### src/rtl/ti_sbox_seq.sv
`default_nettype none
// ============================================================================
//  Module   : ti_sbox_seq
//  Purpose  : Serial scheduler for one shared, pipelined threshold-
//             implementation S-box. A shared state of NIBBLES nibbles (each
//             split into SHARES 4-bit shares) is issued one nibble per cycle
//             into an external S-box pipeline of LATENCY stages. Results are
//             written back in place and the substituted state is offered on
//             a valid/ready handshake.
//  Ports    : clk, rst           - clock, synchronous active-high reset
//             in_valid/in_ready  - input handshake, din = shared state
//             out_valid/out_ready- output handshake, dout = substituted state
//             sb_valid/sb_in     - nibble issued to the external S-box
//             sb_out             - S-box result, LATENCY cycles after issue
//             rnd                - fresh randomness for share refresh
//  Layout   : nibble i share s at bits [(i*SHARES+s)*4 +: 4]
//  Option   : TI_SEQ_REFRESH_EN - re-mask every nibble with rnd on issue
//  Revision : 1.0 - initial release
// ============================================================================
module ti_sbox_seq #(
   parameter int NIBBLES = 16,
   parameter int SHARES  = 3,
   parameter int LATENCY = 2
) (
   input  logic                          clk,
   input  logic                          rst,
   input  logic                          in_valid,
   output logic                          in_ready,
   input  logic [4*SHARES*NIBBLES-1:0]   din,
   output logic                          out_valid,
   input  logic                          out_ready,
   output logic [4*SHARES*NIBBLES-1:0]   dout,
   output logic                          sb_valid,
   output logic [4*SHARES-1:0]           sb_in,
   input  logic [4*SHARES-1:0]           sb_out,
   input  logic [4*(SHARES-1)-1:0]       rnd
);

   localparam int STATE_W = 4 * SHARES * NIBBLES;
   localparam int SLOT_W  = 4 * SHARES;
   localparam int CNT_W   = $clog2(NIBBLES + 1);
   localparam logic [CNT_W-1:0] LAST_SLOT = CNT_W'(NIBBLES - 1);

   typedef enum logic [1:0] {
      S_IDLE  = 2'd0,
      S_ISSUE = 2'd1,
      S_DRAIN = 2'd2,
      S_DONE  = 2'd3
   } fsm_t;

   fsm_t                 fsm_q, fsm_d;
   logic [STATE_W-1:0]   slots_q, slots_d;
   logic [CNT_W-1:0]     issue_cnt_q, issue_cnt_d;
   logic [CNT_W-1:0]     ret_cnt_q, ret_cnt_d;
   logic [LATENCY-1:0]   vpipe_q, vpipe_d;
   logic [SLOT_W-1:0]    issue_slot;
   logic [SLOT_W-1:0]    issue_masked;
   logic                 ret_valid;

   // Tail of the valid pipe lines up exactly with the S-box result of the
   // nibble issued LATENCY cycles earlier.
   assign ret_valid = vpipe_q[LATENCY-1];

   generate
      if (LATENCY == 1) begin : g_vpipe_single
         assign vpipe_d = sb_valid;
      end else begin : g_vpipe_shift
         assign vpipe_d = {vpipe_q[LATENCY-2:0], sb_valid};
      end
   endgenerate

   // Only meaningful during ISSUE; outside it the counter may point past the
   // last slot, which is why sb_in is gated by sb_valid below.
   assign issue_slot = slots_q[int'(issue_cnt_q)*SLOT_W +: SLOT_W];

`ifdef TI_SEQ_REFRESH_EN
   // Fresh masks on shares 0..SHARES-2; the last share absorbs the XOR of all
   // masks so the unshared nibble is unchanged.
   logic [3:0] rnd_sum;
   always_comb begin
      rnd_sum      = '0;
      issue_masked = issue_slot;
      for (int s = 0; s < SHARES-1; s++) begin
         rnd_sum                = rnd_sum ^ rnd[s*4 +: 4];
         issue_masked[s*4 +: 4] = issue_slot[s*4 +: 4] ^ rnd[s*4 +: 4];
      end
      issue_masked[(SHARES-1)*4 +: 4] = issue_slot[(SHARES-1)*4 +: 4] ^ rnd_sum;
   end
`else
   logic rnd_unused;
   assign rnd_unused   = ^rnd;
   assign issue_masked = issue_slot;
`endif

   assign sb_in = sb_valid ? issue_masked : '0;
   assign dout  = slots_q;

   always_comb begin
      fsm_d       = fsm_q;
      slots_d     = slots_q;
      issue_cnt_d = issue_cnt_q;
      ret_cnt_d   = ret_cnt_q;
      in_ready    = 1'b0;
      out_valid   = 1'b0;
      sb_valid    = 1'b0;

      case (fsm_q)
         S_IDLE: begin
            in_ready = ~rst;
            if (in_valid) begin
               slots_d     = din;
               issue_cnt_d = '0;
               ret_cnt_d   = '0;
               fsm_d       = S_ISSUE;
            end
         end
         S_ISSUE: begin
            sb_valid    = 1'b1;
            issue_cnt_d = issue_cnt_q + 1'b1;
            if (issue_cnt_q == LAST_SLOT) begin
               fsm_d = S_DRAIN;
            end
         end
         S_DRAIN: begin
            if (ret_valid && (ret_cnt_q == LAST_SLOT)) begin
               fsm_d = S_DONE;
            end
         end
         S_DONE: begin
            out_valid = 1'b1;
            if (out_ready) begin
               fsm_d = S_IDLE;
            end
         end
         default: fsm_d = S_IDLE;
      endcase

      // Results return in issue order, so a running counter locates the slot.
      // A slot is always issued LATENCY cycles before its result overwrites it.
      if (ret_valid) begin
         slots_d[int'(ret_cnt_q)*SLOT_W +: SLOT_W] = sb_out;
         ret_cnt_d = ret_cnt_q + 1'b1;
      end
   end

   always_ff @(posedge clk) begin
      if (rst) begin
         fsm_q       <= S_IDLE;
         slots_q     <= '0;
         issue_cnt_q <= '0;
         ret_cnt_q   <= '0;
         vpipe_q     <= '0;
      end else begin
         fsm_q       <= fsm_d;
         slots_q     <= slots_d;
         issue_cnt_q <= issue_cnt_d;
         ret_cnt_q   <= ret_cnt_d;
         vpipe_q     <= vpipe_d;
      end
   end

endmodule
`default_nettype wire

### config.mk
export PLATFORM = asap7
export DESIGN_NAME = ti_sbox_seq
export DESIGN_NICKNAME = d
export VERILOG_FILES = /design/src/rtl/ti_sbox_seq.sv
export SDC_FILE = /design/constraint.sdc
export NUM_CORES = 1
export LEC_CHECK = 0
export ABC_CLOCK_PERIOD_IN_PS = 320
export BUFFER_PORTS_ARGS = -buffer_cell BUFx3_ASAP7_75t_R
export CORE_ASPECT_RATIO = 1.2
export CORE_MARGIN = 1.5
export CORE_UTILIZATION = 38
export CORNER = TC
export CTS_CLUSTER_SIZE = 14
export DETAILED_ROUTE_END_ITERATION = 7
export MAX_ROUTING_LAYER = M5
export PLACE_DENSITY = 0.63
export SLEW_MARGIN = 20
export SYNTH_ARGS = -nofsm -noshare
export SYNTH_HDL_FRONTEND = slang
export SYNTH_SLANG_ARGS = --single-unit
### constraint.sdc
# times in ps, capacitances in fF
create_clock -name clk -period 320 [get_ports clk]
set_input_delay 16 -clock clk [delete_from_list [all_inputs] [get_ports clk]]
set_output_delay 16 -clock clk [all_outputs]
set_load 10 [all_outputs]
# After elaboration in Yosys (flattened, before gate mapping)
# Index checks and enable logic that the tools add are counted.
[op_classes]
n_addsub = 3
multipliers = 2
n_eq_ne = 9
shifts = 3
muxes = 17
bitwise_logic = 1
n_reduce_logical = 8
[ops]
columns = ["cell", "n"]
rows = [
  ["2-to-1 mux 192 bit", 3],
  ["bitwise mux 192 bit", 1],
  ["variable shift 12 x 33 -> 192 bit (first input constant)", 1],
  ["indexed part select 12 x 33 -> 192 bit", 1],
  ["indexed part select 192 x 10 -> 12 bit", 1],
  ["negator 9 -> 33 bit", 1],
  ["2-to-1 mux 5 bit", 3],
  ["multiplier 5 x 2 -> 7 bit (second input constant)", 2],
  ["2-to-1 mux 12 bit", 1],
  ["adder 5 x 1 -> 5 bit (second input constant)", 2],
  ["equality test 5 x 4 -> 1 bit (second input constant)", 2],
  ["one-hot mux 5 bit (2 select lines)", 1],
  ["2-to-1 mux 2 bit", 4],
  ["!= test 2 bit (second input constant)", 4],
  ["one-hot mux 2 bit (4 select lines)", 1],
  ["nonzero test 2 bit", 3],
  ["equality test 2 bit (second input constant)", 2],
  ["AND reduction 2 bit", 2],
  ["AND reduction 4 bit", 1],
  ["2-to-1 mux 1 bit", 3],
  ["equality test 2 x 1 -> 1 bit (second input constant)", 1],
  ["logical NOT 2 bit", 1],
  ["logical AND 1 bit", 1],
  ["inverter 1 bit", 1],
]
[totals]
register_bits = 206
elab_cells = 48

# Depth between registers and ports, before layout
# Gate-level depths: netlist of run 1.
[logic_depth]
word_depth = 5
mapped_depth = 8
depth_no_buf = 5

# Least setup slack after synthesis of run 1
# No wires, ideal clock.
[synth_path]
path_kind = "register -> output"
startpoint = "reg fsm_q[0]"
endpoint = "out sb_in[1]"
arrival_time_ps = 281.7
required_time_ps = 304.0
setup_slack_ps = 22.3
path_stages_with_launch = 6
path_buffers = 1
cell_sequence = "DFFHQNx1 > INVx1 > AND2x2 > AND3x1 > BUFx2 > AO32x1"
[synth_via]
elab_chain_len = 3
[synth_rtl]
columns = ["element", "line_no", "text"]
rows = [
  ["start, declared", "51", "fsm_t fsm_q, fsm_d;"],
  ["start signal, assigned", "154", "fsm_q <= fsm_d;"],
  ["equality test 2 x 1 -> 1 bit", "107", "case (fsm_q)"],
  ["2-to-1 mux 1 bit", "107", ""],
  ["named net sb_valid", "33", "output logic sb_valid,"],
  ["2-to-1 mux 12 bit", "95", "assign sb_in = sb_valid ? issue_masked : '0;"],
  ["end, declared", "34", "output logic [4*SHARES-1:0] sb_in,"],
]
# The timed path passes the listed nets, and every way through them passes these cells.

# Worst setup path after layout of run 1
[layout_path]
startpoint = "reg issue_cnt_q[0]"
endpoint = "out sb_in[6]"
[layout_via]
elab_chain_len = 3
[layout_rtl]
columns = ["element", "line_no", "text"]
rows = [
  ["start, declared", "53", "logic [CNT_W-1:0] issue_cnt_q, issue_cnt_d;"],
  ["start signal, assigned", "156", "issue_cnt_q <= issue_cnt_d;"],
  ["multiplier 5 x 2 -> 7 bit", "74", "assign issue_slot = slots_q[int'(issue_cnt_q)*SLOT_W +: SLOT_W];"],
  ["indexed part select 192 x 10 -> 12 bit", "74", ""],
  ["2-to-1 mux 12 bit", "95", ""],
]
# Every way passes these cells.

==> results of run 1 <==
## power by group
part           internal, mW  switching (mW)  leakage, nW
Sequential            0.833          0.0443         46.4
Combinational         0.375           0.450          211
Clock                 0.392           0.302         9.39
## cells by family after synthesis
kind of cell,after synthesis,synth area share (%)
AO/OA/AOI/OAI,628,38.1
XOR/XNOR,4,0.329
buffers and inverters,396,11.7
flip-flops,206,30.8
AND/OR/NAND/NOR,418,19.0
## per-layer routing
layer  vias to the layer above  global-route usage (%)  wire length, um
M1                        7038                       -                -
M2                       10400                    32.1             2880
M3                        1969                    29.4             3960
M4                         379                    3.70             1000
M5                           0                    5.19              533
M6                           0                       -                0
M7                           -                       -                0
## registers in the layout (all words and copies together) (netlist names)
name         count
dout           192
fsm_q            2
issue_cnt_q      5
ret_cnt_q        5
vpipe_q          2
## cell usage after synthesis, types with 5 or more instances
library cell,number,area share [%]
OA211x2,280,17
INVx1,234,5.3
AND2x2,209,9.4
DFFHQNx1,206,31
BUFx2,132,4.9
AO21x1,129,5.8
NAND2x1,106,4.8
AO221x1,89,6.7
OR2x2,38,1.7
AOI211x1,29,2.6
AO32x1,24,1.4
OA21x2,24,1.3
AND3x1,16,0.72
BUFx3,16,0.72
AOI21x1,15,0.90
OR3x1,15,0.67
AO22x1,14,0.94
NOR2x1,14,0.63
OAI21x1,14,0.84
AND4x1,8,0.42
BUFx6f,8,0.60
OR5x1,6,0.36
AO222x2,5,0.45
## worst register-to-register path: cells and delay by family, from the launching register on
kind / cells / stage delay [ps]
compound gates: 3 / 139
flops: 1 / 77
buf+inv: 2 / 63
simple gates: 1 / 28
## cells in the final DEF (no fill, tap or decap), types with 4 or more instances in the layout
master / synthesis / layout
BUFx3: 16 / 459
OA211x2: 280 / 280
BUFx2: 132 / 242
INVx1: 234 / 232
AND2x2: 209 / 207
DFFHQNx1: 206 / 202
AO21x1: 129 / 129
NAND2x1: 106 / 102
AO221x1: 89 / 89
OR2x2: 38 / 38
BUFx6f: 8 / 32
AOI211x1: 29 / 29
OA21x2: 24 / 24
AO32x1: 24 / 21
BUFx16f: 0 / 16
AOI21x1: 15 / 15
OR3x1: 15 / 15
NOR2x1: 14 / 14
AND3x1: 16 / 14
AO22x1: 14 / 14
OAI21x1: 14 / 14
AND4x1: 8 / 7
OR5x1: 6 / 6
INVx3: 3 / 5
NAND2x2: 1 / 5
AO222x2: 5 / 5
BUFx4f: 1 / 5
AOI22x1: 4 / 4
## layout make-up
| type | count | area share, % |
|---|---|---|
| timing repair buffer | 738 | 24.7 |
| clock inverter | 1 | 0.0282 |
| multi-input combinational | 1050 | 43.4 |
| sequential | 206 | 23.3 |
| tap | 182 | 2.05 |
| clock buffer | 25 | 2.36 |
| inverter | 239 | 4.11 |
## stage by stage
| stage | cell area [um2] | total power, mW | instances | TNS [ps] |
|---|---|---|---|---|
| after floorplan | 195 | 1.44 | 1652 | 0 |
| after global placement | 233 | 1.65 | 2178 | 0 |
| after detailed placement | 233 | 1.65 | 2178 | 0 |
| after CTS | 258 | 2.38 | 2435 | -939 |
| after global routing | 258 | 2.44 | 2441 | -1022 |
| final | 258 | 2.40 | 2441 | -1004 |
## how the worst max path moves through the flow
stage                              start  endpoint  slack (ps)  cells after the start
final                     issue_cnt_q[0]  sb_in[6]         -89                      7
after global routing      issue_cnt_q[0]  sb_in[2]         -89                      7
after CTS                 issue_cnt_q[0]  sb_in[2]         -82                      7
after detailed placement  issue_cnt_q[0]  sb_in[3]         0.5                      7
after global placement    issue_cnt_q[0]  sb_in[3]           1                      7
after floorplan                 fsm_q[0]  sb_in[1]          22                      5
## timing repair
item	4_1_cts	5_1_grt
resized for setup	31	14
hold endpoints to repair	167	6
gates cloned	1	0
hold buffers	230	6
pin swaps	9	1
setup endpoints to repair	13	51
==> key figures, run 1 <==
Power and ir drop
  • Pwr Density: 9270 nW/um2
  • Maximum VDD drop: 4.49 mV
  • Leak: 267 nW

Clock tree
  • Clk sinks: 206
  • Max Root-Sink Buffers: 3
  • Skew-Pair Late Insertion Delay: 89 ps
  • # Post-CTS Setup Buffers: 0
  • CTS tree: done
  • CTS root buf: BUFx8
  • Num CTS Buffers: 18
  • CTS clk-pin slew, worst paths: 14 ps
  • H-Tree Level Count: 1

Setup path
  • Critical Path End Type: output pin
  • Setup CP Type: flip-flop to output pin
  • Worst-path maximum fanout: 27
  • FF-to-FF path depth: 6
  • Critical path arrival: 393 ps
  • Worst Path Buf+Inv: 3
  • Crit path top cell by count: BUFx6f
  • Startpoint Class: flip-flop
  • Top delay family on crit path: compound AO/OA/AOI/OAI gates
  • Critical-path top delay cell: DFFHQNx3
  • Required time of the critical path: 304 ps
  • Worst r2r dst: dout[155]
  • RR Startpoint: ret_cnt_q[2]
  • CP peak stage delay: 83 ps
  • Worst reg-to-reg setup slack: -1 ps
  • Crit-path cells: BUFx6f, BUFx12f, OR2x2, OA211x2, AOI21x1, AO32x1, BUFx6f

Finish
  • Seq. cell area: 60.1 um2
  • FILL cells: 2802
  • Final nets: 2469
  • Share of layout cells above drive strength 1: 59.6%
  • Multi-input logic area: 112 um2
  • Synthesis-to-layout area growth: 32.7%
  • Final Core Density: 51.0%
  • ANT cells: 0

Min path
  • WHS Endpoint: dout[47]
  • Min-delay worst type: input pin to flip-flop
  • Hold Crit Start: din[47]
  • Hold Path Depth: 5

Detailed routing
  • Via Count: 19800
  • WL/cell: 3.43 um
  • Vias/cell: 8.12
  • Remaining antenna violation count: 0
  • # DRC: 0
  • First-pass DRT Iterations: 6
  • DRT Wirelength: 8.37 mm
  • 1st-iter DRT viols: 715

Timing
  • Setup ws final: -89.1 ps
  • Hold slack: 2.22 ps
  • Period utilization: 128%
  • Final min period: 409 ps
  • RSZ-0062 raised after global routing: yes
  • Worst Max-Slew Pin Slew: 159 ps
  • Final Hold Viols: 0
  • Final setup violation count: 15
  • Clock Skews: 9.88 ps
  • Achievable Freq: 2440 MHz
  • Slew headroom: 50.3%
  • Final Max Tran Viols: 0

Floorplanning
  • Row count: 91
  • Starting Density: 38.4%
  • Die area: 658 um2
  • Width of the die: 23.7 um
  • Die Y-Extent: 27.8 um
  • Core area: 507 um2
  • IO Count: 423

Placement
  • Pre-CTS WS: 0.466 ps
  • Routability congestion estimate: 0.706
  • Port-buffer cells: 414
  • DP Wirelength: 6.40 mm

Synth
  • Seq/Total Area, Yosys: 30.8%
  • Mapped Cells: 1652
  • Netlist cell types: 34
  • Post-Syn Nets: 1868
  • Yosys warnings: 1
  • Syn avg cell area: 0.118 um2
  • Synth Cell Area: 195 um2
  • Top FF cell, synth: DFFHQNx1
  • Post-synth ARST share: 0%
  • Seq cells post-synth: 206

GRT
  • First-pass GRT wire length: 11.5 mm
  • Number of global-route vias before repair: 17300
  • GRT Resource Usage Total: 18.8%
  • GR Overflow Total: 0
  • Largest net degree at the start of global routing: 66

Outcome
  • Status: finished with violations
  • Failing checks: negative setup slack

Run
  • Max Cap Viol: 0
No activity file was read; power rests on OpenSTA's default activity.
==> run 2: changes to the inputs <==
Settings changed: SETUP_SLACK_MARGIN from default to 15.0.
==> key figures, run 2 (synthesized netlist as in run 1, its figures left out) <==
Power and ir drop
  • Pwr Density: 9220 nW/um2
  • Leak: 271 nW
  • Pint: 1.60 mW
  • Switching power: 797 uW
  • Clk pwr share: 29.0%
  • Sw frac: 33.2%
  • Maximum VDD drop: 4.51 mV
  • Reg power frac: 36.6%
  • Combinational power share: 34.4%

Timing
  • Setup ws final: -89.7 ps
  • Final setup violation count: 12
  • Final Max Tran Viols: 0
  • Period utilization: 128%
  • Hold slack: 1.60 ps
  • Final Hold Viols: 0
  • RSZ-0062 raised after global routing: yes
  • Slew headroom: 50.8%
  • Clock Skews: 10.2 ps
  • Final min period: 410 ps
  • Worst Max-Slew Pin Slew: 158 ps
  • Achievable Freq: 2440 MHz

Clock tree
  • Num CTS Buffers: 18
  • CTS clk-pin slew, worst paths: 14 ps
  • Clk sinks: 206
  • H-Tree Level Count: 1
  • CTS tree: done
  • CTS root buf: BUFx8
  • Max Root-Sink Buffers: 3
  • Skew-Pair Late Insertion Delay: 90 ps

Finish
  • Final Core Density: 51.3%
  • Post-route design area: 260 um2
  • FILL cells: 2803
  • Final nets: 2484
  • Max reg flops: 192
  • ANT cells: 0
  • Commonest non-fill, non-tap cell in the layout: BUFx3
  • Share of layout cells above drive strength 1: 60.3%
  • Most frequent cells in the layout: BUFx3, OA211x2, BUFx2, INVx1, AND2x2
  • Synthesis-to-layout area growth: 33.6%

Floorplanning
  • Die area: 658 um2
  • Width of the die: 23.7 um
  • Row count: 91
  • Die Y-Extent: 27.8 um
  • Starting Density: 38.4%
  • Core area: 507 um2
  • IO Count: 423

Detailed routing
  • DRT Wirelength: 8.44 mm
  • Wl on M2: 2.96 mm
  • DR WL M4: 941 um
  • Remaining antenna violation count: 0
  • Vias/cell: 8.11
  • M3 routed WL: 4.00 mm
  • 1st-iter DRT viols: 728
  • WL/cell: 3.44 um
  • # DRC: 0
  • First-pass DRT Iterations: 4
  • Via Count: 19900

Setup path
  • Setup crit end: sb_in[6]
  • Worst-path maximum fanout: 27
  • Top delay family on crit path: compound AO/OA/AOI/OAI gates
  • Required time of the critical path: 304 ps
  • Worst reg-to-reg setup slack: 6 ps
  • Critical path arrival: 394 ps
  • Startpoint Class: flip-flop
  • Worst r2r dst: dout[95]
  • Setup CP Type: flip-flop to output pin
  • Worst Setup SP: issue_cnt_q[0]
  • Critical Path End Type: output pin
  • CP Depth: 7
  • RR Startpoint: fsm_q[0]
  • CP peak stage delay: 83 ps
  • FF-to-FF path depth: 6
  • Crit path top cell by count: BUFx6f
  • Worst Path Buf+Inv: 3
  • Crit-path cells: BUFx6f, BUFx12f, OR2x2, OA211x2, AOI21x1, AO32x1, BUFx6f
  • Critical-path top delay cell: DFFHQNx3

Outcome
  • Status: finished with violations
  • Failing checks: negative setup slack

GRT
  • GRT Resource Usage Total: 18.8%
  • Number of global-route vias before repair: 17400
  • GR Overflow Total: 0
  • Largest net degree at the start of global routing: 66
  • First-pass GRT wire length: 11.5 mm

Placement
  • Routability congestion estimate: 0.706
  • Area post-placement: 233 um2
  • DP Wirelength: 6.40 mm
  • Port-buffer cells: 414
  • Pre-CTS WS: 0.466 ps

Run
  • Max Cap Viol: 0

Min path
  • Min-delay worst type: input pin to flip-flop
-- run 2: worst register-to-register path, stage by stage, from the launching register on --
cell	delay [ps]
DFFHQNx2	69
AND3x1	46
BUFx10	38
NAND2x1	66
OA211x2	45
INVx1	9
OA211x2	26
-- run 2: how the worst min path moves through the flow --
stage                    from   endpoint  slack [ps]  depth (start not counted)
global placement    out_ready   fsm_q[1]          49                          3
floorplan           out_ready   fsm_q[1]          32                          2
global route          din[49]   dout[49]        0.05                          5
CTS                  din[131]  dout[131]         0.1                          4
detailed placement  out_ready   fsm_q[1]          49                          3
finish                din[13]   dout[13]           2                          5
-- run 2: what timing repair did --
action                                  CTS  global route
hold buffers                            230             6
pin swaps                                 9             5
endpoints found under the hold margin   167             6
endpoints found under the setup margin   85            54
gates resized for setup                  43            17
setup buffers                             3             7
cloned                                    1             5
-- run 2: layer usage --
layer  GRT usage (%)  vias to the layer above  part of all wire [%]
M1                 -                     7068                     -
M2              32.2                    10700                    35
M3              29.2                     1809                    47
M4              3.65                      368                    11
M5              5.41                        0                   6.4
M6                 -                        0                     0
M7                 -                        -                     0
-- run 2: power groups by stage --
stage	clock (mW)	combinational (mW)	sequential (mW)
after floorplan	0	0.557	0.881
after global placement	0	0.757	0.896
after detailed placement	0	0.758	0.896
after CTS	0.690	0.817	0.876
after global routing	0.716	0.846	0.878
final	0.695	0.826	0.877
-- run 2: final cells by class --
class	count	area, um2	share of cell area [%]
clock buffers	25	6.09	2.34
multi-input cells	1050	112	43.2
well taps	182	5.31	2.04
flip-flops and latches	206	60.1	23.1
inverters	239	10.6	4.08
repair buffers	753	65.4	25.2
clock inverters	1	0.0729	0.0280
-- run 2: per-stage QoR --
| step | TNS, ps | power [mW] | instances |
|---|---|---|---|
| floorplan | 0 | 1.44 | 1652 |
| CTS | -939 | 2.38 | 2438 |
| global route | -1023 | 2.44 | 2456 |
| finish | -1015 | 2.40 | 2456 |
| detailed placement | 0 | 1.65 | 2178 |
| global placement | 0 | 1.65 | 2178 |
==> run 3: changes to the inputs <==
Settings changed: SETUP_SLACK_MARGIN 15.0 to 50.0.
==> key figures, run 3 (synthesized netlist as in run 1, its figures left out) <==
Floorplanning
  • Row count: 91
  • Starting Density: 38.4%
  • IO Count: 423
  • Die area: 658 um2
  • Core area: 507 um2
  • Die Y-Extent: 27.8 um
  • Width of the die: 23.7 um

Min path
  • Min-delay worst type: input pin to flip-flop

Detailed routing
  • Vias/cell: 8.11
  • Via Count: 20800
  • 1st-iter DRT viols: 735
  • WL/cell: 3.50 um
  • First-pass DRT Iterations: 5
  • # DRC: 0
  • DRT Wirelength: 9.00 mm
  • Remaining antenna violation count: 0

Clock tree
  • Max Root-Sink Buffers: 3
  • CTS root buf: BUFx8
  • Clk sinks: 206
  • Num CTS Buffers: 18
  • Skew-Pair Late Insertion Delay: 86 ps
  • CTS clk-pin slew, worst paths: 14 ps
  • H-Tree Level Count: 1
  • CTS tree: done

Power and ir drop
  • Pwr Density: 8740 nW/um2
  • Total power: 2.47 mW
  • Maximum VDD drop: 4.05 mV
  • Leak: 320 nW

Finish
  • Final non-filler cell total: 2567
  • Share of layout cells above drive strength 1: 63.8%
  • Commonest non-fill, non-tap cell in the layout: BUFx3
  • ANT cells: 0
  • Most frequent cells in the layout: BUFx3, OA211x2, BUFx2, INVx1, DFFHQNx1
  • Final nets: 2595
  • Synthesis-to-layout area growth: 45.0%
  • Max reg flops: 192

Timing
  • Final Max Tran Viols: 0
  • Final setup violation count: 73
  • RSZ-0062 raised after global routing: yes
  • Clock Skews: 7.98 ps
  • Worst Max-Slew Pin Slew: 178 ps
  • Slew headroom: 44.2%
  • Setup ws final: -85.4 ps
  • Achievable Freq: 2470 MHz
  • Final min period: 405 ps
  • Setup_tns: -1506 ps
  • Period utilization: 127%
  • Final Hold Viols: 0

GRT
  • First-pass GRT wire length: 11.9 mm
  • GRT Resource Usage Total: 19.4%
  • Number of global-route vias before repair: 17900
  • GR Overflow Total: 0
  • Largest net degree at the start of global routing: 65

Placement
  • DP Wirelength: 6.36 mm
  • Placed instance count: 2165
  • Port-buffer cells: 414
  • Routability congestion estimate: 0.729

Setup path
  • Critical Path End Type: output pin
  • Required time of the critical path: 304 ps
  • Worst-path maximum fanout: 6
  • Startpoint Class: flip-flop
  • Critical path arrival: 389 ps
  • Setup CP Type: flip-flop to output pin

Outcome
  • Failing checks: negative setup slack
  • Status: finished with violations

Run
  • Max Cap Viol: 0
-- run 3: changes by cell type in the layout (fill, tap and decap cells not counted), sizes merged --
cell	change
BUF	+109
NAND2	+2
-- run 3: path summary, 6_finish.rpt --
check	cells past startpoint	from	slack (ps)	endpoint
worst max-delay path	8	issue_cnt_q[0]	-85	sb_in[8]
worst min register to register	1	vpipe_q[0]	50	vpipe_q[1]
worst min-delay path	5	din[172]	3	dout[172]
worst max register to register	13	fsm_q[1]	-20	dout[114]
-- run 3: stage by stage --
stage                     area, um2  hold WS, ps  util, %  setup slack, ps
after global placement          233         48.0     46.0          -0.0903
after global routing            282        0.147     55.7            -88.1
after floorplan                 195         32.1        -             51.2
after detailed placement        233         48.4     46.0           -0.759
final                           282         2.56     55.7            -85.4
after CTS                       269        0.206     53.1            -82.1
-- run 3: final cells by class --
class                   count  area, um2
fillers                  2700        224
multi-input cells        1052        117
repair buffers            862       83.4
flip-flops and latches    206       60.1
inverters                 239       10.7
clock buffers              25       6.09
well taps                 182       5.31
clock inverters             1     0.0729
-- run 3: power breakdown --
group | leakage [nW] | switching, mW | internal [mW]
clock network | 9.39 | 0.303 | 0.392
logic | 265 | 0.470 | 0.424
registers | 46.4 | 0.0452 | 0.833
total | 320 | 0.818 | 1.65
-- run 3: per-layer routing --
layer	up-vias	global-route usage, %	wire length [um]
M3	2110	30.3	4220
M1	7291	-	-
M6	0	-	0
M7	-	-	0
M4	417	3.70	1150
M2	11000	33.3	3030
M5	0	5.38	593
-- run 3: repair_timing --
action,CTS,global route
setup endpoints to repair,206,203
cloned,8,22
setup buffers,57,47
pin swaps,143,87
hold endpoints to repair,184,0
hold buffers,242,0
resized for setup,144,120
-- run 3: worst max-delay path, stage by stage (launching register included) --
cell and delay [ps]:
DFFHQNx3 73, BUFx6f 28, BUFx6f 22, OR2x2 23, OA211x2 34, AO21x1 28
AOI211x1 25, AO32x2 39, BUFx6f 25
